This run uses the IHP SG13G2 PDK with a modified .lib file. The gates' delay, capacitance and power values were changed, so the results differ from those of the original IHP SG13G2. The other PDK files (.lef, .gds, wire RC) are unchanged.

`src/rtl/chan_event_counter_pkg.sv`:
```
`default_nettype none
// ============================================================================
// Module      : chan_event_counter_pkg
// Description : Shared types and helpers for the channel event counter array:
//               read-path FSM state encoding and channel-index width helper.
// Revision    : 1.0 - initial release
// ============================================================================
package chan_event_counter_pkg;

  // Read-path states: IDLE accepts a request, RESP holds the response
  typedef enum logic [0:0] {
    RD_IDLE = 1'b0,
    RD_RESP = 1'b1
  } rd_state_t;

  // Width of a channel index; at least one bit even for a single channel
  function automatic int sel_width(input int n);
    return (n <= 1) ? 1 : $clog2(n);
  endfunction

endpackage
`default_nettype wire

```
`src/rtl/chan_event_counter_array_chan_counter.sv`:
```
`default_nettype none
// ============================================================================
// Module      : chan_counter
// Description : One event channel: counter with sticky overflow flag, either
//               wrapping or saturating at its maximum value. Clear beats event.
// Revision    : 1.0 - initial release
// ============================================================================
module chan_counter #(
  parameter int WIDTH    = 8,
  parameter bit SATURATE = 1'b0
) (
  input  logic             clk,
  input  logic             rst,
  input  logic             ev,
  input  logic             clr,
  output logic [WIDTH-1:0] count,
  output logic             ovf
);

  localparam logic [WIDTH-1:0] C_MAX = '1;

  // Count events; a clear in the same cycle drops the event
  always_ff @(posedge clk) begin
    if (rst || clr) begin
      count <= '0;
      ovf   <= 1'b0;
    end else if (ev) begin
      if (count == C_MAX) begin
        ovf   <= 1'b1;
        count <= SATURATE ? C_MAX : '0;
      end else begin
        count <= count + 1'b1;
      end
    end
  end

endmodule
`default_nettype wire

```
`src/rtl/chan_event_counter_array.sv`:
```
`default_nettype none
// ============================================================================
// Module      : chan_event_counter_array
// Description : NCH independent event counters with a valid/ready read port.
//               A read snapshots one channel's count and overflow flag; an
//               out-of-range index returns an error response and touches
//               nothing. Optional clear-on-read of the selected channel.
// Revision    : 1.0 - initial release
// ============================================================================
module chan_event_counter_array
  import chan_event_counter_pkg::*;
#(
  parameter int NCH       = 4,
  parameter int WIDTH     = 8,
  parameter bit SATURATE  = 1'b0,
  parameter bit CLR_ON_RD = 1'b0
) (
  input  logic                          clk,
  input  logic                          rst,
  input  logic [NCH-1:0]                ev_i,
  input  logic [NCH-1:0]                clr_i,
  input  logic                          rd_valid_i,
  input  logic [sel_width(NCH)-1:0]     rd_sel_i,
  output logic                          rd_ready_o,
  output logic                          rsp_valid_o,
  input  logic                          rsp_ready_i,
  output logic [WIDTH-1:0]              rsp_data_o,
  output logic                          rsp_ovf_o,
  output logic                          rsp_err_o,
  output logic [NCH-1:0]                nonzero_o,
  output logic                          any_ovf_o
);

  localparam int SELW = sel_width(NCH);

  rd_state_t                  state;
  logic [NCH-1:0][WIDTH-1:0]  counts;
  logic [NCH-1:0]             ovfs;
  logic                       accept;
  logic                       sel_ok;
  logic [WIDTH-1:0]           sel_count;
  logic                       sel_ovf;

  assign accept = (state == RD_IDLE) && rd_valid_i;
  assign sel_ok = 32'(rd_sel_i) < 32'(NCH);

  generate
    for (genvar k = 0; k < NCH; k++) begin : g_chan
      logic chan_clr;
      // Explicit clear, or clear-on-read when this channel's read is accepted
      assign chan_clr = clr_i[k] |
                        (CLR_ON_RD && accept && (rd_sel_i == SELW'(k)));

      chan_counter #(
        .WIDTH    (WIDTH),
        .SATURATE (SATURATE)
      ) u_chan (
        .clk   (clk),
        .rst   (rst),
        .ev    (ev_i[k]),
        .clr   (chan_clr),
        .count (counts[k]),
        .ovf   (ovfs[k])
      );

      assign nonzero_o[k] = |counts[k];
    end
  endgenerate

  assign any_ovf_o = |ovfs;

  // Select the addressed channel's pre-update state; zero for a bad index
  always_comb begin
    sel_count = '0;
    sel_ovf   = 1'b0;
    for (int k = 0; k < NCH; k++) begin
      if (rd_sel_i == SELW'(k)) begin
        sel_count = counts[k];
        sel_ovf   = ovfs[k];
      end
    end
  end

  // Read FSM: capture on acceptance, hold response until it is taken
  always_ff @(posedge clk) begin
    if (rst) begin
      state      <= RD_IDLE;
      rsp_data_o <= '0;
      rsp_ovf_o  <= 1'b0;
      rsp_err_o  <= 1'b0;
    end else begin
      case (state)
        RD_IDLE: begin
          if (rd_valid_i) begin
            rsp_data_o <= sel_count;
            rsp_ovf_o  <= sel_ovf;
            rsp_err_o  <= ~sel_ok;
            state      <= RD_RESP;
          end
        end
        RD_RESP: begin
          if (rsp_ready_i) state <= RD_IDLE;
        end
        default: state <= RD_IDLE;
      endcase
    end
  end

  assign rd_ready_o  = (state == RD_IDLE);
  assign rsp_valid_o = (state == RD_RESP);

endmodule
`default_nettype wire

```
`config.mk`:
```
export PLATFORM = ihp-sg13g2
export DESIGN_NAME = chan_event_counter_array
export DESIGN_NICKNAME = d
export VERILOG_FILES = /design/src/rtl/chan_event_counter_pkg.sv /design/src/rtl/chan_event_counter_array_chan_counter.sv /design/src/rtl/chan_event_counter_array.sv
export SDC_FILE = /design/constraint.sdc
export NUM_CORES = 1
export LEC_CHECK = 0
export ABC_AREA = 1
export BUFFER_PORTS_ARGS = -buffer_cell sg13g2_buf_4
export CAP_MARGIN = 10
export CORE_UTILIZATION = 49
export CTS_CLUSTER_DIAMETER = 200
export DETAILED_ROUTE_END_ITERATION = 7
export LIB_FILES = /design/modified/sg13g2_stdcell_typ_1p20V_25C.lib
export PLACE_DENSITY = 0.71
export SLEW_MARGIN = 0
export SYNTH_ARGS = -nofsm -noshare
export SYNTH_HDL_FRONTEND = slang
export SYNTH_SLANG_ARGS = --single-unit
```
`constraint.sdc`:
```
create_clock -name clk -period 2.2 [get_ports clk]
set_input_delay 0.11 -clock clk [delete_from_list [all_inputs] [get_ports clk]]
set_output_delay 0.11 -clock clk [all_outputs]
set_load 0.02 [all_outputs]
```
`ihp-sg13g2_excerpts/config.mk`:
```
# Some lines of ihp-sg13g2/config.mk
# A value set with ?= is a default, which the design's own settings replace.
export DONT_USE_CELLS += \
sg13g2_lgcp_1 \
sg13g2_sighold \
sg13g2_slgcp_1 \
sg13g2_dfrbp_2
export IO_PLACER_V ?= Metal2
export IO_PLACER_H ?= Metal3
export CORE_MARGIN ?= 17.5
export PLACE_DENSITY ?= 0.65
export MIN_ROUTING_LAYER    ?= Metal2
export MAX_ROUTING_LAYER    ?= Metal5
```
`ihp-sg13g2_excerpts/tech.lef`:
```
# Some lines of ihp-sg13g2/lef/sg13g2_tech.lef
LAYER Metal1
  TYPE ROUTING ;
  DIRECTION HORIZONTAL ;
  PITCH 0.42 ;
  WIDTH 0.16 ;
END Metal1
LAYER Metal2
  TYPE ROUTING ;
  DIRECTION VERTICAL ;
  PITCH 0.48 ;
  WIDTH 0.20 ;
END Metal2
LAYER Metal3
  TYPE ROUTING ;
  DIRECTION HORIZONTAL ;
  PITCH 0.42 ;
  WIDTH 0.20 ;
END Metal3
LAYER Metal4
  TYPE ROUTING ;
  DIRECTION VERTICAL ;
  PITCH 0.48 ;
  WIDTH 0.20 ;
END Metal4
LAYER Metal5
  TYPE ROUTING ;
  DIRECTION HORIZONTAL ;
  PITCH 0.42 ;
  WIDTH 0.20 ;
END Metal5
# Some lines of ihp-sg13g2/lef/sg13g2_stdcell.lef
SITE CoreSite
  CLASS CORE ;
  SIZE 0.48 BY 3.78 ;
END CoreSite
```
`ihp-sg13g2_excerpts/setRC.tcl`:
```
# Some lines of ihp-sg13g2/setRC.tcl
# kohm/um and pF/um, for estimates until the routed wires are extracted.
set_layer_rc -layer Metal2 -resistance 2.53519E-03 -capacitance 1.69121E-04
set_layer_rc -layer Metal3 -resistance 1.54329E-03 -capacitance 1.82832E-04
set_layer_rc -layer Metal4 -resistance 6.31424E-04 -capacitance 1.66454E-04
set_layer_rc -layer Metal5 -resistance 6.84051E-04 -capacitance 8.57431E-05
set_wire_rc -signal -resistance 2.07259E-03 -capacitance 1.73072E-04
set_wire_rc -clock -resistance 2.48603E-03 -capacitance 1.44812E-04
```
`ihp-sg13g2_excerpts/modified/cells.lib`:
```
/* modified .lib: these are not the original PDK's values */
/* An excerpt, not the whole library; the values are the modified ones that the flow read. Cells:
   for some kinds of gate, the type with the most total area after synthesis of the first run. Some
   cells of the worst setup path after layout of the first run are included. Some of that path's
   arcs have their delay table, with only the index points near the path's slews and loads. The
   other tables are samples, cut to their first index points. Everything else is left out. */
/* /design/modified/sg13g2_stdcell_typ_1p20V_25C.lib (modified) */
library (sg13g2_stdcell_typ_1p20V_25C) {
  delay_model : table_lookup;
  capacitive_load_unit (1,pf);
  leakage_power_unit : "1pW";
  time_unit : "1ns";
  voltage_unit : "1V";
  nom_voltage : 1.2;
  power_lut_template (POWER_7x7ds1) {
    variable_1 : input_transition_time;
    variable_2 : total_output_net_capacitance;
  }
  lu_table_template (TIMING_DELAY_7x7ds1) {
    variable_1 : input_net_transition;
    variable_2 : total_output_net_capacitance;
  }
  power_lut_template (passive_POWER_7x1ds1) {
    variable_1 : input_transition_time;
  }
  cell (sg13g2_a21oi_1) {
    area : 9.072;
    cell_leakage_power : 129.359;
    pin (Y) {
      direction : "output";
      function : "!((A1*A2)+B1)";
      timing () {
        related_pin : "A1";
        timing_sense : negative_unate;
        timing_type : combinational;
        cell_rise (TIMING_DELAY_7x7ds1) {
          index_1 ("0.0186, 0.0966, 0.174");
          index_2 ("0.001, 0.0234, 0.039");
          values ( \
            "0.0849075, 0.323452, 0.486412", \
            "0.131493, 0.382203, 0.54593", \
            "0.156993, 0.431598, 0.597409" \
          );
        }
      }
    }
    pin (A1) {
      direction : "input";
      capacitance : 0.00226044;
    }
    pin (A2) {
      direction : "input";
      capacitance : 0.00228712;
    }
    pin (B1) {
      direction : "input";
      capacitance : 0.00215872;
    }
  }
  cell (sg13g2_and2_1) {
    area : 9.072;
    cell_leakage_power : 174.765;
    pin (X) {
      direction : "output";
      function : "(A*B)";
    }
    pin (A) {
      direction : "input";
      capacitance : 0.00254256;
    }
    pin (B) {
      direction : "input";
      capacitance : 0.00253612;
    }
  }
  cell (sg13g2_and3_2) {
    area : 12.7008;
    pin (X) {
      direction : "output";
      function : "(A*B*C)";
      timing () {
        related_pin : "A";
        timing_sense : positive_unate;
        timing_type : combinational;
        cell_rise (TIMING_DELAY_7x7ds1) {
          index_1 ("0.0966, 0.174, 0.3294");
          index_2 ("0.001, 0.0468");
          values ( \
            "0.180424, 0.290198", \
            "0.214203, 0.3259", \
            "0.265823, 0.38213" \
          );
        }
      }
    }
    pin (A) {
      direction : "input";
      capacitance : 0.00255446;
    }
    pin (B) {
      direction : "input";
      capacitance : 0.00252396;
    }
    pin (C) {
      direction : "input";
      capacitance : 0.00252784;
    }
  }
  cell (sg13g2_buf_1) {
    area : 7.2576;
    cell_leakage_power : 204.086;
    pin (X) {
      direction : "output";
      function : "A";
      timing () {
        related_pin : "A";
        timing_sense : positive_unate;
        timing_type : combinational;
        cell_rise (TIMING_DELAY_7x7ds1) {
          index_1 ("0.0186, 0.0966, 0.174");
          index_2 ("0.001, 0.0234, 0.039");
          values ( \
            "0.057156, 0.132612, 0.182725", \
            "0.0954204, 0.171612, 0.221806", \
            "0.119356, 0.196396, 0.246494" \
          );
        }
      }
    }
    pin (A) {
      direction : "input";
      capacitance : 0.00244446;
    }
  }
  cell (sg13g2_dfrbpq_1) {
    area : 48.9888;
    cell_leakage_power : 571.778;
    pin (Q) {
      direction : "output";
      function : "IQ";
      timing () {
        related_pin : "CLK";
        timing_sense : non_unate;
        timing_type : rising_edge;
        cell_rise (TIMING_DELAY_7x7ds1) {
          index_1 ("0.0186, 0.0966");
          index_2 ("0.001, 0.0234, 0.039");
          values ( \
            "0.192264, 0.272514, 0.325793", \
            "0.238476, 0.319433, 0.372855" \
          );
        }
      }
    }
    pin (CLK) {
      direction : "input";
      capacitance : 0.00265889;
      internal_power () {
        rise_power (passive_POWER_7x1ds1) {
          index_1 ("0.0186, 0.0966");
          values ( \
            "0.0176749, 0.0170568" \
          );
        }
      }
    }
    pin (D) {
      direction : "input";
      capacitance : 0.00136284;
    }
    pin (RESET_B) {
      direction : "input";
      capacitance : 0.00488319;
    }
    ff (IQ,IQN) {
      clear : "RESET_B'";
      clocked_on : "CLK";
      next_state : "D";
    }
  }
  cell (sg13g2_inv_1) {
    area : 5.4432;
    cell_leakage_power : 65.5233;
    pin (Y) {
      direction : "output";
      function : "!(A)";
      timing () {
        related_pin : "A";
        timing_sense : negative_unate;
        timing_type : combinational;
        cell_rise (TIMING_DELAY_7x7ds1) {
          index_1 ("0.0186, 0.0966, 0.174");
          index_2 ("0.001, 0.0234");
          values ( \
            "0.0320809, 0.132439", \
            "0.0621401, 0.198711", \
            "0.0771565, 0.251207" \
          );
        }
      }
      internal_power () {
        related_pin : "A";
        rise_power (POWER_7x7ds1) {
          index_1 ("0.0186, 0.0966");
          index_2 ("0.001, 0.0234, 0.039");
          values ( \
            "0.00141208, 0.00181585, 0.0018103", \
            "0.00141167, 0.00159109, 0.00166238" \
          );
        }
      }
    }
    pin (A) {
      direction : "input";
      capacitance : 0.00232263;
    }
  }
  cell (sg13g2_nand2_1) {
    area : 7.2576;
    cell_leakage_power : 132.43;
    pin (Y) {
      direction : "output";
      function : "!(A*B)";
      timing () {
        related_pin : "A";
        timing_sense : negative_unate;
        timing_type : combinational;
        cell_fall (TIMING_DELAY_7x7ds1) {
          index_1 ("0.174, 0.3294");
          index_2 ("0.001, 0.0234");
          values ( \
            "0.126284, 0.3863", \
            "0.160001, 0.493738" \
          );
        }
      }
    }
    pin (A) {
      direction : "input";
      capacitance : 0.00216445;
    }
    pin (B) {
      direction : "input";
      capacitance : 0.00223359;
    }
  }
  cell (sg13g2_nor2_1) {
    area : 7.2576;
    cell_leakage_power : 127.702;
    pin (Y) {
      direction : "output";
      function : "!(A+B)";
      internal_power () {
        related_pin : "B";
        rise_power (POWER_7x7ds1) {
          index_1 ("0.0186, 0.0966, 0.174");
          index_2 ("0.001, 0.0234");
          values ( \
            "0.00225438, 0.00267604", \
            "0.00217019, 0.00242041", \
            "0.00232571, 0.00239808" \
          );
        }
      }
    }
    pin (A) {
      direction : "input";
      capacitance : 0.00328393;
    }
    pin (B) {
      direction : "input";
      capacitance : 0.00315258;
    }
  }
  cell (sg13g2_nor2b_1) {
    area : 9.072;
    pin (Y) {
      direction : "output";
      function : "!(A+!B_N)";
      timing () {
        related_pin : "B_N";
        timing_sense : positive_unate;
        timing_type : combinational;
        cell_rise (TIMING_DELAY_7x7ds1) {
          index_1 ("0.0966, 0.174");
          index_2 ("0.001, 0.0234");
          values ( \
            "0.175012, 0.393395", \
            "0.210802, 0.429485" \
          );
        }
      }
    }
    pin (A) {
      direction : "input";
      capacitance : 0.00315736;
    }
    pin (B_N) {
      direction : "input";
      capacitance : 0.0024472;
    }
  }
  cell (sg13g2_o21ai_1) {
    area : 9.072;
    cell_leakage_power : 126.64;
    pin (Y) {
      direction : "output";
      function : "!((A1+A2)*B1)";
      timing () {
        related_pin : "A1";
        timing_sense : negative_unate;
        timing_type : combinational;
        cell_rise (TIMING_DELAY_7x7ds1) {
          index_1 ("0.0186, 0.0966, 0.174");
          index_2 ("0.001, 0.0234, 0.039");
          values ( \
            "0.106946, 0.357803, 0.529574", \
            "0.152557, 0.409651, 0.581875", \
            "0.182214, 0.454024, 0.626878" \
          );
        }
      }
    }
    pin (A1) {
      direction : "input";
      capacitance : 0.00350641;
    }
    pin (A2) {
      direction : "input";
      capacitance : 0.00347422;
    }
    pin (B1) {
      direction : "input";
      capacitance : 0.00333802;
    }
  }
  cell (sg13g2_or2_1) {
    area : 9.072;
    cell_leakage_power : 120.64;
    pin (X) {
      direction : "output";
      function : "(A+B)";
      timing () {
        related_pin : "A";
        timing_sense : positive_unate;
        timing_type : combinational;
        cell_rise (TIMING_DELAY_7x7ds1) {
          index_1 ("0.0186, 0.0966, 0.174");
          index_2 ("0.001, 0.0234, 0.039");
          values ( \
            "0.0913141, 0.198192, 0.268554", \
            "0.151519, 0.259245, 0.329693", \
            "0.190345, 0.29948, 0.369861" \
          );
        }
      }
    }
    pin (A) {
      direction : "input";
      capacitance : 0.00192563;
    }
    pin (B) {
      direction : "input";
      capacitance : 0.00179175;
    }
  }
  cell (sg13g2_tiehi) {
    area : 7.2576;
    cell_leakage_power : 90.0025;
    pin (L_HI) {
      direction : "output";
      function : "1";
    }
  }
}
```
The following results are with the modified .lib, not the original.
== Word level (Yosys, flattened, before mapping) ==
Cells that the tools add are included.

* $add $sub $neg: 4
* Eq/ne operators: 7
* Bitwise logic cells: 1
* Reductions and logical operators: 15
* Muxes and demuxes: 15

{| class="wikitable"
|+ Operator list
! kind !! number
|-
| 8-bit two-way mux || 8
|-
| 8-bit by 1-bit adder with 8-bit output, second input constant || 4
|-
| 8-bit == test, second input constant || 4
|-
| 8-bit OR reduction || 4
|-
| 2-bit AND reduction || 5
|-
| 1-bit two-way mux || 6
|-
| 2-bit == test, second input constant || 2
|-
| 1-bit logical OR || 4
|-
| 4-bit OR reduction || 1
|-
| 2-bit by 1-bit == test with 1-bit output, second input constant || 1
|-
| 2-bit logical NOT || 1
|-
| 1-bit case mux with 2 select lines || 1
|-
| 1-bit NOT || 1
|}

* Logic and storage cells: 53
* Bits in registers: 46
* Input bits: 14

== Longest topological paths before layout ==
Gate-level depths: netlist of the first run.

* Word-level depth: 5
* Mapped depth: 6

== Cells and area by module ==
From an unflattened synthesis of the first run, not the netlist that was laid out.

* Cells, all modules: 272
* Area total of the unflattened synthesis: 4340.0 µm²

{| class="wikitable"
|+ By module, submodules not included
! module !! cells each !! times used !! sequential area each (µm²) !! area each (µm²)
|-
| chan_counter || 42 || 4 || 440.9 || 733.0
|-
| chan_event_counter_array || 104 || 1 || 489.9 || 1408.0
|}

== Least setup slack after synthesis of the first run ==
No wires, ideal clock.

* Path type: register to register
* Start: register g_chan[3].u_chan.count[0]
* End: register g_chan[3].u_chan.count[7]
* Buffers on the path: 0
* Setup slack: 0.682 ns
* Period minus slack after synthesis: 1.518 ns
* Required time: 2.043 ns
* Stages on the path, launching flop included: 7
* Arrival: 1.361 ns
* Path through: dfrbpq_1 -> and3_2 -> nand3_1 -> nor3_2 -> nand3_1 -> nand2_1 -> nor2b_1

* Cells in the longest elaborated chain, start to end: 2
* Elaborated cells between the ends (all ways): 3

{| class="wikitable"
|+ RTL lines
! element !! RTL line !! text
|-
| from (decl) || chan_event_counter_array_chan_counter.sv:16 || <nowiki>output logic [WIDTH-1:0] count,</nowiki>
|-
| from (signal assigned) || chan_event_counter_array_chan_counter.sv:30 || <nowiki>count <= SATURATE ? C_MAX : '0;</nowiki>
|-
| from (signal assigned) || chan_event_counter_array_chan_counter.sv:32 || <nowiki>count <= count + 1'b1;</nowiki>
|-
| 8-bit by 1-bit adder with 8-bit output or 8-bit == test (tied branches) || chan_event_counter_array_chan_counter.sv:32, chan_event_counter_array_chan_counter.sv:28 ||
|-
| 8-bit two-way mux * || chan_event_counter_array_chan_counter.sv:28 || <nowiki>if (count == C_MAX) begin</nowiki>
|}

Every way passes the cells marked *; elsewhere a longest branch is shown, timed or not.
A chain may end at the register's enable or synchronous reset.

== Final worst setup path of the first run ==
* Start: register g_chan[1].u_chan.count[0]
* End: register g_chan[1].u_chan.count[7]

* Cells in the longest elaborated chain, start to end: 2
* Elaborated cells between the ends (all ways): 3

{| class="wikitable"
|+ RTL lines
! element !! RTL line
|-
| from (decl) || chan_event_counter_array_chan_counter.sv:16
|-
| from (signal assigned) || chan_event_counter_array_chan_counter.sv:30
|-
| from (signal assigned) || chan_event_counter_array_chan_counter.sv:32
|-
| 8-bit by 1-bit adder with 8-bit output or 8-bit == test (tied branches) || chan_event_counter_array_chan_counter.sv:32, chan_event_counter_array_chan_counter.sv:28
|-
| 8-bit two-way mux * || chan_event_counter_array_chan_counter.sv:28
|}

Marked as above.

== Cells and area after synthesis of the first run, for the excerpt's cell types ==
{| class="wikitable"
|+ Cells by type
! library cell !! number !! total area (µm²)
|-
| dfrbpq_1 || 46 || 2253.5
|-
| nor2_1 || 53 || 384.7
|-
| inv_1 || 38 || 206.8
|-
| nand2_1 || 20 || 145.2
|-
| a21oi_1 || 15 || 136.1
|-
| o21ai_1 || 15 || 136.1
|-
| nor2b_1 || 9 || 81.6
|-
| and2_1 || 7 || 63.5
|-
| and3_2 || 3 || 38.1
|-
| or2_1 || 2 || 18.1
|-
| buf_1 || 2 || 14.5
|-
| tiehi || 1 || 7.3
|-
| types not in the excerpt (10) || 60 || 633.2
|-
| total || 271 || 4118.7
|}

== Slew, load and delay along the final worst setup path of the first run ==
With extracted wires. A load is pins plus wire; the timer also models wire resistance, so a delay can differ from the table's value at that load.

* Path type: register to register
* Clock arrival at the launching flip-flop: 0.2722 ns

{| class="wikitable"
|+ Arcs
! library cell !! timing arc !! edges !! wire delay to the input (ns) !! input transition (ns) !! load (pF) !! cell delay (ns) !! arrival at the output (ns)
|-
| dfrbpq_1 || CLK -> Q || rise -> rise || 0.0000 || 0.0508 || 0.0205 || 0.2814 || 0.5536
|-
| and3_2 || A -> X || rise -> rise || 0.0000 || 0.1114 || 0.0145 || 0.2192 || 0.7728
|-
| nand3_1 || A -> Y || rise -> fall || 0.0001 || 0.0680 || 0.0160 || 0.3003 || 1.0732
|-
| nor3_2 || C -> Y || fall -> rise || 0.0002 || 0.3033 || 0.0127 || 0.2774 || 1.3508
|-
| nand2_1 || A -> Y || rise -> fall || 0.0002 || 0.2447 || 0.0064 || 0.2119 || 1.5628
|-
| nand2_1 || A -> Y || fall -> rise || 0.0000 || 0.1636 || 0.0036 || 0.1249 || 1.6877
|-
| nor2b_1 || B_N -> Y || rise -> rise || 0.0000 || 0.0982 || 0.0040 || 0.2046 || 1.8924
|}

* Arrival: 1.8924 ns
* Required time: 2.3033 ns
* Setup slack: 0.4109 ns

The following results are with the modified .lib, not the original.
==> results of run 1 <==
==> worst max-delay path: stages (launching register included) <==
cell and delay (ns):
dfrbpq_1 0.28, and3_2 0.22, nand3_1 0.30, nor3_2 0.28, nand2_1 0.21, nand2_1 0.12, nor2b_1 0.20
==> registers in the layout, indices dropped and copies added (netlist names) <==
name	flops
rsp_ovf_o	1
g_chan.u_chan.count	32
rsp_valid_o	1
rsp_data_o	8
g_chan.u_chan.ovf	4
==> power by group <==
group	internal (W)	switching, W
Clock	0.000160	0.000176
Combinational	0.0000401	0.0000554
Sequential	0.00183	0.00000790
==> stage by stage <==
stage / hold WS, ns / power [W] / utilization / setup WS, ns / instances
2_1_floorplan: 0.188 / 0.00191 / - / 0.682 / 316
3_3_place_gp: 0.366 / 0.00196 / 0.616 / 0.484 / 347
3_5_place_dp: 0.368 / 0.00196 / 0.616 / 0.415 / 347
4_1_cts: 0.0716 / 0.00229 / 0.634 / 0.376 / 358
5_1_grt: 0.0565 / 0.00232 / 0.634 / 0.172 / 358
6_report: 0.0700 / 0.00227 / 0.634 / 0.411 / 358
==> worst min-delay path by stage <==
stage / depth (start not counted) / to / from / slack [ns]
4_1_cts: 2 / rsp_valid_o$_SDFF_PP0_ / rst / 0.07
3_5_place_dp: 2 / rsp_valid_o$_SDFF_PP0_ / rst / 0.37
2_1_floorplan: 1 / rsp_valid_o$_SDFF_PP0_ / rst / 0.19
3_3_place_gp: 2 / rsp_valid_o$_SDFF_PP0_ / rst / 0.37
5_1_grt: 2 / rsp_valid_o$_SDFF_PP0_ / rst / 0.06
6_report: 2 / rsp_valid_o$_SDFF_PP0_ / rst / 0.07
==> area by class of cell <==
type	instances	area, sq um	share of cell area
flip-flops and latches	46	2250	0.448
multi-input cells	183	1630	0.324
inverters	38	207	0.0411
tie cells	47	341	0.0678
repair buffers	33	450	0.0895
clock buffers	11	149	0.0296
==> cells by family after synthesis <==
group	after synthesis
simple gates	148
flops	46
buf+inv	40
compound gates	35
other cells	2
==> placed cells by master (no fill, tap or decap), drive strengths merged <==
cell type and n:
nor2b 9, o21ai 15, tielo 1, nand4 1, a21oi 15, tiehi 46, nand2b 1, and3 5
buf 44, a221oi 5, nor2 53, nor3 28, dfrbpq 46, and2 7, or2 2, inv 38
nand3 8, nand2 22, nor4 12
==> layer usage <==
layer / track usage / wire length, microns
Metal2: 0.166 / 3590
Metal3: 0.111 / 3430
Metal4: 0 / 292
Metal5: 0 / 0
==> impl_metrics.env, run 1 <==
export IMPL_cts_setup_buffers=0
export IMPL_synth_most_common_cell="nor2_1"
export IMPL_antenna_found_initial=0
export IMPL_cts_sinks=46
export IMPL_synth_simple_area_share=0.312
export IMPL_h_tree_depth=3
export IMPL_stdcell_area_sq_um=5030
export IMPL_num_antenna_cells=0
export IMPL_drtAntennaViolNets=0
export IMPL_synthDistinctLibCells=22
export IMPL_hold_viol=0
export IMPL_reg2reg_slack_ns=0.41
export IMPL_slew_violations=0
export IMPL_vias=1954
export IMPL_synth_comb_area_leader="simple AND/OR/NAND/NOR gates"
export IMPL_relSlewSlack=0.851
export IMPL_detail_route_wirelength_microns=7310
export IMPL_hold_class="input port to register"
export IMPL_ir_drop_uv=3000
export IMPL_synth_compound_area_frac=0.0837
export IMPL_power_density_nw_per_um2=452
export IMPL_worstSetupStartpointType="register"
export IMPL_path_max_fanout=5
export IMPL_start_util=0.519
export IMPL_gp_congestion=0.484
export IMPL_setup_viol=0
export IMPL_gr_usage_all_layers=0.0675
export IMPL_die_area_sq_um=16000
export IMPL_drtPass1Iterations=4
export IMPL_die_h_microns=127
export IMPL_numPortBuffers=29
export IMPL_rr_worst_depth=6
export IMPL_nNetsFinal=372
export IMPL_tns_ns=0
export IMPL_synthMuxAreaShare=0
export IMPL_worst_pin_slew_ns=0.375
export IMPL_fp_dieW_microns=127
export IMPL_cts_tree="built"
export IMPL_grt_pass1_vias=1957
export IMPL_fp_coreArea_sq_um=7930
export IMPL_rsz0062_at_grt="no"
export IMPL_ys_seq_area_frac=0.547
export IMPL_syn_to_final_growth_pct=22.1
export IMPL_drv_fanout=0
export IMPL_drv_cap=0
export IMPL_drt_iter0_markers=94
export IMPL_yosys_area_top_type_share=0.547
export IMPL_final_setup_skew_ns=0.00545
export IMPL_cellLeakagePower_nw=300
export IMPL_timing_rr_start="g_chan[1].u_chan.count[0]$_SDFFE_PP0P_"
export IMPL_drive_gt1_frac=0.137
export IMPL_synth_area_per_cell_sq_um=15.2
export IMPL_cts_resized=0
export IMPL_clock_path_buffers=2
export IMPL_period_share=0.813
export IMPL_period_needed_ns=1.79
export IMPL_synth_top_area_cell="dfrbpq_1"
export IMPL_nWellTaps=0
export IMPL_synth_main_ff_cell="dfrbpq_1"
export IMPL_crit_end="g_chan[1].u_chan.count[7]$_SDFFE_PP0P_"
export IMPL_crit_type="register to register"
export IMPL_cp_required_ns=2.30
export IMPL_syn_area_sq_um=4120
export IMPL_cts_buffers_inserted=9
export IMPL_clock_latency_ns=0.27
export IMPL_grt_max_degree=9
export IMPL_overflow=0
export IMPL_grt_pass1_wl_microns=11800
export IMPL_via_per_inst=5.46
export IMPL_rows=23
export IMPL_critPathCaptureType="register"
export IMPL_r2r_end="g_chan[1].u_chan.count[7]$_SDFFE_PP0P_"
export IMPL_max_freq_mhz=559
export IMPL_wl_per_cell_microns=20.4
export IMPL_synthTopCellsByArea="dfrbpq_1 (55%), nor2_1 (9.3%), nor3_1 (5.3%)"
export IMPL_cts_hold_buf=0
export IMPL_hpwl_microns=5840
export IMPL_clkTransAtPathRegs_ns=0.05
export IMPL_yosys_warnings=1
export IMPL_cts_root_buf="buf_4"
export IMPL_synthXorXnorAreaFrac=0
export IMPL_io_pins=31
export IMPL_ys_ff_latch=46
export IMPL_status="complete, no violations"
export IMPL_syn_inst=271
export IMPL_post_dp_cell_area_sq_um=4880
export IMPL_crit_arrival_ns=1.89
export IMPL_fillCellCount=435
export IMPL_yosys_top_cells_count="nor2_1 (53), dfrbpq_1 (46), inv_1 (38)"
export IMPL_route_detailed_drc=0
export IMPL_setup_worst_path_start="g_chan[1].u_chan.count[0]$_SDFFE_PP0P_"
No activity file was read; power rests on OpenSTA's default activity.
==> run 2: changes to the inputs <==
--- a/config.mk
+++ b/config.mk
@@ -12,7 +12,7 @@
 export CTS_CLUSTER_DIAMETER = 200
 export DETAILED_ROUTE_END_ITERATION = 7
 export LIB_FILES = /design/modified/sg13g2_stdcell_typ_1p20V_25C.lib
-export PLACE_DENSITY = 0.71
+export PLACE_DENSITY = 0.74
 export SLEW_MARGIN = 0
 export SYNTH_ARGS = -nofsm -noshare
 export SYNTH_HDL_FRONTEND = slang
==> constraint.sdc (replaced) <==
create_clock -name clk -period 1.49 [get_ports clk]
set_input_delay 0.0745 -clock clk [delete_from_list [all_inputs] [get_ports clk]]
set_output_delay 0.0745 -clock clk [all_outputs]
set_load 0.02 [all_outputs]
The following results are with the modified .lib, not the original.
==> run 2 against run 1 <==
- the run now ends with negative setup slack unresolved
- register-to-register slack worse by 0.57 ns
- fmax up 8.7%
- clock power is 56% higher
- power is 49% higher
- via count grew 8.3%
- clock-buffer cell count unchanged
- sequential cell count unchanged
- global-route usage is 0.45 points higher
- setup slack got worse by 0.57 ns
- sequential share of layout area shrank 3.4 points
- wire length grew 10%
- hold slack got worse by 0.034 ns
==> impl_metrics.env, run 2 (synthesis results as in run 1) <==
export IMPL_status="finished with violations"
export IMPL_violations="negative setup slack"
export IMPL_die_h_microns=127
export IMPL_reg_top3="g_chan.u_chan.count: 32 flops, rsp_data_o: 8 flops, g_chan.u_chan.ovf: 4 flops"
export IMPL_num_antenna_cells=0
export IMPL_dr_wl_metal3_microns=3400
export IMPL_setup_worst_path_start="g_chan[1].u_chan.count[1]$_SDFFE_PP0P_"
export IMPL_power_density_nw_per_um2=621
export IMPL_total_power_w=0.00339
export IMPL_route_metal4_wl_microns=320
export IMPL_stdcell_area_sq_um=5470
export IMPL_overflow=0
export IMPL_timing_rr_start="g_chan[1].u_chan.count[1]$_SDFFE_PP0P_"
export IMPL_rows=23
export IMPL_clockPowerShare=0.155
export IMPL_path_max_fanout=3
export IMPL_post_dp_cell_area_sq_um=5080
export IMPL_cp_required_ns=1.58
export IMPL_cts_buffers_inserted=9
export IMPL_wl_per_cell_microns=20.0
export IMPL_pwr_share_seq=0.800
export IMPL_hold_class="input port to register"
export IMPL_h_tree_depth=3
export IMPL_p_int_w=0.00302
export IMPL_drtAntennaViolNets=0
export IMPL_worst_slack_ns=-0.156
export IMPL_relSlewSlack=0.861
export IMPL_final_common_cell="nor2_1"
export IMPL_combPwrFrac=0.045
export IMPL_gp_congestion=0.454
export IMPL_period_share=1.10
export IMPL_final_instance_count_excl_fill=402
export IMPL_max_freq_mhz=608
export IMPL_cts_tree="built"
export IMPL_numPortBuffers=29
export IMPL_drv_cap=0
export IMPL_nNetsFinal=411
export IMPL_cts_root_buf="buf_4"
export IMPL_p_switching_w=0.000378
export IMPL_fillCellCount=430
export IMPL_final_setup_skew_ns=0.00656
export IMPL_hold_viol=0
export IMPL_dp_cells=373
export IMPL_period_needed_ns=1.65
export IMPL_slew_violations=0
export IMPL_clock_path_buffers=2
export IMPL_highest_layer="Metal4"
export IMPL_cellLeakagePower_nw=265
export IMPL_drive_gt1_frac=0.206
export IMPL_clkTransAtPathRegs_ns=0.06
export IMPL_setup_viol=10
export IMPL_crit_type="register to register"
export IMPL_antenna_found_initial=0
export IMPL_gr_usage_all_layers=0.0720
export IMPL_route_detailed_drc=0
export IMPL_wl_metal2_microns=4340
export IMPL_top_register="g_chan.u_chan.count"
export IMPL_fp_dieW_microns=127
export IMPL_via_per_inst=5.26
export IMPL_layout_common_cells="nor2_1 (47), tiehi (46), inv_1 (42), dfrbpq_1 (40), buf_4 (38)"
export IMPL_drtPass1Iterations=4
export IMPL_largest_register_ffs=32
export IMPL_cts_sinks=46
export IMPL_grt_pass1_vias=2097
export IMPL_io_pins=31
export IMPL_hold_start="rst"
export IMPL_cts_hold_buf=0
export IMPL_ir_drop_uv=3500
export IMPL_drt_iter0_markers=133
export IMPL_nWellTaps=0
export IMPL_vias=2116
export IMPL_grt_max_degree=9
export IMPL_detail_route_wirelength_microns=8060
export IMPL_hpwl_microns=6150
export IMPL_worstSetupStartpointType="register"
export IMPL_clock_latency_ns=0.28
export IMPL_crit_arrival_ns=1.74
export IMPL_die_area_sq_um=16000
export IMPL_worst_pin_slew_ns=0.348
export IMPL_drv_fanout=0
export IMPL_critPathCaptureType="register"
export IMPL_syn_to_final_growth_pct=32.8
export IMPL_swShare=0.111
export IMPL_start_util=0.519
export IMPL_grt_pass1_wl_microns=12700
export IMPL_rsz0062_at_grt="yes"
export IMPL_fp_coreArea_sq_um=7930
-- run 2: area by class of cell --
cell class / count / area [sq um] / share of cell area
sequential: 46 / 2260 / 0.414
multi-input combinational: 183 / 1730 / 0.317
timing repair buffer: 72 / 748 / 0.137
tie: 47 / 341 / 0.0624
inverter: 38 / 209 / 0.0382
clock buffer: 11 / 149 / 0.0272
clock inverter: 5 / 27.2 / 0.00498
-- run 2: through the flow --
step / TNS (ns) / hold slack [ns] / util / setup WS (ns)
after floorplan: -0.0619 / 0.152 / - / -0.0167
after global placement: -0.0686 / 0.323 / 0.641 / -0.0286
after detailed placement: -0.190 / 0.332 / 0.641 / -0.0744
after CTS: -0.129 / 0.0301 / 0.670 / -0.0419
after global routing: -2.36 / 0.0255 / 0.690 / -0.251
final: -0.552 / 0.0361 / 0.690 / -0.156
-- run 2: worst paths after layout --
kind	end	cells after the start	slack (ns)
max	g_chan[1].u_chan.ovf$_SDFFE_PP0P_	7	-0.16
min	rsp_valid_o$_SDFF_PP0_	2	0.04
max reg2reg	g_chan[1].u_chan.ovf$_SDFFE_PP0P_	7	-0.16
min reg2reg	g_chan[3].u_chan.ovf$_SDFFE_PP0P_	2	0.47
-- run 2: power by group through the flow --
stage,registers [W],logic [W],clock network [W]
after floorplan,0.00277,0.0000634,0
after global placement,0.00276,0.000145,0
after detailed placement,0.00276,0.000148,0
after CTS,0.00271,0.000149,0.000544
after global routing,0.00271,0.000169,0.000594
final,0.00272,0.000152,0.000527
-- run 2: repair_timing --
| action | 4_1_cts | 5_1_grt |
|---|---|---|
| setup buffers | 7 | 9 |
| pin swaps | 10 | 15 |
| resized for setup | 5 | 23 |
| hold endpoints to repair | 0 | 0 |
| setup endpoints to repair | 8 | 18 |
-- run 2: layer usage --
layer | vias up | GRT usage
Metal1 | 1153 | -
Metal2 | 909 | 0.189
Metal3 | 54 | 0.109
Metal4 | 0 | 0
Metal5 | - | 0
-- run 2: worst max-delay path: stages (launching register included) --
cell and delay (ns):
dfrbpq_2 0.24, and3_2 0.17, nand3_1 0.16, buf_2 0.14, nor3_2 0.20, nand3_1 0.28, buf_2 0.17, a21oi_2 0.11
==> run 3: changes to the inputs <==
--- a/config.mk
+++ b/config.mk
@@ -12,7 +12,7 @@
 export CTS_CLUSTER_DIAMETER = 200
 export DETAILED_ROUTE_END_ITERATION = 7
 export LIB_FILES = /design/modified/sg13g2_stdcell_typ_1p20V_25C.lib
-export PLACE_DENSITY = 0.74
+export PLACE_DENSITY = 0.71
 export SLEW_MARGIN = 0
 export SYNTH_ARGS = -nofsm -noshare
 export SYNTH_HDL_FRONTEND = slang
==> constraint.sdc (replaced) <==
create_clock -name clk -period 1.65 [get_ports clk]
set_input_delay 0.0825 -clock clk [delete_from_list [all_inputs] [get_ports clk]]
set_output_delay 0.0825 -clock clk [all_outputs]
set_load 0.02 [all_outputs]
The following results are with the modified .lib, not the original.
==> run 3 against run 2 <==
- the run still ends with negative setup slack unresolved
- global-route usage fell by 0.39 points
- via count fell by 1.2%
- die area did not move
- power fell by 10%
- critical path depth fell by 2
==> impl_metrics.env, run 3 (synthesis results as in run 1) <==
export IMPL_worstSetupStartpointType="register"
export IMPL_io_pins=31
export IMPL_drtPass1Iterations=4
export IMPL_worst_slack_ns=-0.0103
export IMPL_final_common_cell="nor2_1"
export IMPL_swShare=0.107
export IMPL_drv_fanout=0
export IMPL_max_freq_mhz=602
export IMPL_cts_root_buf="buf_4"
export IMPL_nNetsFinal=405
export IMPL_fillCellCount=426
export IMPL_violations="negative setup slack"
export IMPL_die_h_microns=127
export IMPL_crit_type="register to register"
export IMPL_numPortBuffers=29
export IMPL_clock_path_buffers=2
export IMPL_cts_buffers_inserted=9
export IMPL_hold_viol=0
export IMPL_gp_congestion=0.479
export IMPL_layout_common_cells="nor2_1 (52), tiehi (46), dfrbpq_1 (41), buf_4 (38), inv_1 (37)"
export IMPL_overflow=0
export IMPL_combPwrFrac=0.045
export IMPL_pwr_share_seq=0.807
export IMPL_tns_ns=-0.0153
export IMPL_path_max_fanout=4
export IMPL_clkTransAtPathRegs_ns=0.05
export IMPL_cp_required_ns=1.73
export IMPL_wl_per_cell_microns=19.8
export IMPL_rows=23
export IMPL_setup_viol=2
export IMPL_drive_gt1_frac=0.151
export IMPL_status="finished with violations"
export IMPL_rsz0062_at_grt="yes"
export IMPL_drtAntennaViolNets=0
export IMPL_grt_pass1_vias=2018
export IMPL_ir_drop_uv=4290
export IMPL_drt_iter0_markers=133
export IMPL_power_density_nw_per_um2=575
export IMPL_detail_route_wirelength_microns=7730
export IMPL_hpwl_microns=6070
export IMPL_largest_register_ffs=32
export IMPL_syn_to_final_growth_pct=28.5
export IMPL_slew_violations=0
export IMPL_start_util=0.519
export IMPL_top_register="g_chan.u_chan.count"
export IMPL_gr_usage_all_layers=0.0681
export IMPL_reg_top3="g_chan.u_chan.count: 32 flops, rsp_data_o: 8 flops, g_chan.u_chan.ovf: 4 flops"
export IMPL_p_int_w=0.00272
export IMPL_route_detailed_drc=0
export IMPL_clockPowerShare=0.148
export IMPL_critPathCaptureType="register"
export IMPL_fp_coreArea_sq_um=7930
export IMPL_vias=2091
export IMPL_final_instance_count_excl_fill=391
export IMPL_period_needed_ns=1.66
export IMPL_grt_max_degree=9
export IMPL_nWellTaps=0
export IMPL_die_area_sq_um=16000
export IMPL_crit_arrival_ns=1.74
export IMPL_cts_sinks=46
export IMPL_fp_dieW_microns=127
export IMPL_cellLeakagePower_nw=280
export IMPL_worst_pin_slew_ns=0.363
export IMPL_hold_class="input port to register"
export IMPL_dp_cells=361
export IMPL_antenna_found_initial=0
export IMPL_via_per_inst=5.35
export IMPL_h_tree_depth=3
export IMPL_relSlewSlack=0.855
export IMPL_final_setup_skew_ns=0.00420
export IMPL_whs_ns=0.0437
export IMPL_drv_cap=0
export IMPL_clock_latency_ns=0.27
export IMPL_num_antenna_cells=0
export IMPL_grt_pass1_wl_microns=11800
export IMPL_period_share=1.01
export IMPL_cts_tree="built"
export IMPL_p_switching_w=0.000324
## run 3: cell count changes in the layout (fill, tap and decap cells not counted), sizes merged
cell	previous run	this run
inv	43	38
buf	83	77
## run 3: worst max-delay path, cell delays in order (launching register included)
cell and delay, ns:
dfrbpq_2 0.25, and3_2 0.20, nand3_1 0.23, nor3_2 0.31
nand3_1 0.29, a21oi_1 0.20
## run 3: worst paths after layout
path | start | to | slack, ns | cells after the start
max | g_chan[2].u_chan.count[0]$_SDFFE_PP0P_ | g_chan[2].u_chan.ovf$_SDFFE_PP0P_ | -0.01 | 5
min | rst | rsp_valid_o$_SDFF_PP0_ | 0.04 | 2
max reg2reg | g_chan[2].u_chan.count[0]$_SDFFE_PP0P_ | g_chan[2].u_chan.ovf$_SDFFE_PP0P_ | -0.01 | 5
min reg2reg | rsp_valid_o$_SDFF_PP0_ | rsp_valid_o$_SDFF_PP0_ | 0.47 | 2
## run 3: cell type report
type	instances	area [sq um]	area share
Clock buffer	11	149	0.0281
Inverter	38	209	0.0394
Multi-Input combinational cell	183	1640	0.309
Sequential cell	46	2260	0.428
Tie cell	47	341	0.0645
Timing Repair Buffer	66	693	0.131
## run 3: metrics by stage
step                      instance area [sq um]  setup slack [ns]  power, W  utilization
final                                      5290           -0.0103   0.00304        0.667
after global routing                       5290            -0.130   0.00311        0.667
after CTS                                  5130           0.00122   0.00305        0.647
after detailed placement                   4980           0.00813   0.00262        0.629
after global placement                     4980            0.0970   0.00262        0.629
after floorplan                            4450             0.132   0.00255            -
## run 3: timing repair
action,in CTS,in global routing
hold buffers,0,0
gates resized for setup,0,9
setup endpoints to repair,0,13
setup buffers,0,19
## run 3: layer usage
metal,global-route usage,up-vias,wire length (microns)
Metal3,0.107,33,3470
Metal2,0.174,923,4100
Metal4,0,2,141
Metal5,0,-,27
Metal1,-,1133,-
## run 3: power by group through the flow
stage                     clock network (W)   logic, W  registers, W
after global routing               0.000503   0.000152       0.00245
final                              0.000451   0.000137       0.00245
after detailed placement                  0   0.000132       0.00249
after global placement                    0   0.000129       0.00249
after CTS                          0.000466   0.000133       0.00245
after floorplan                           0  0.0000570       0.00250
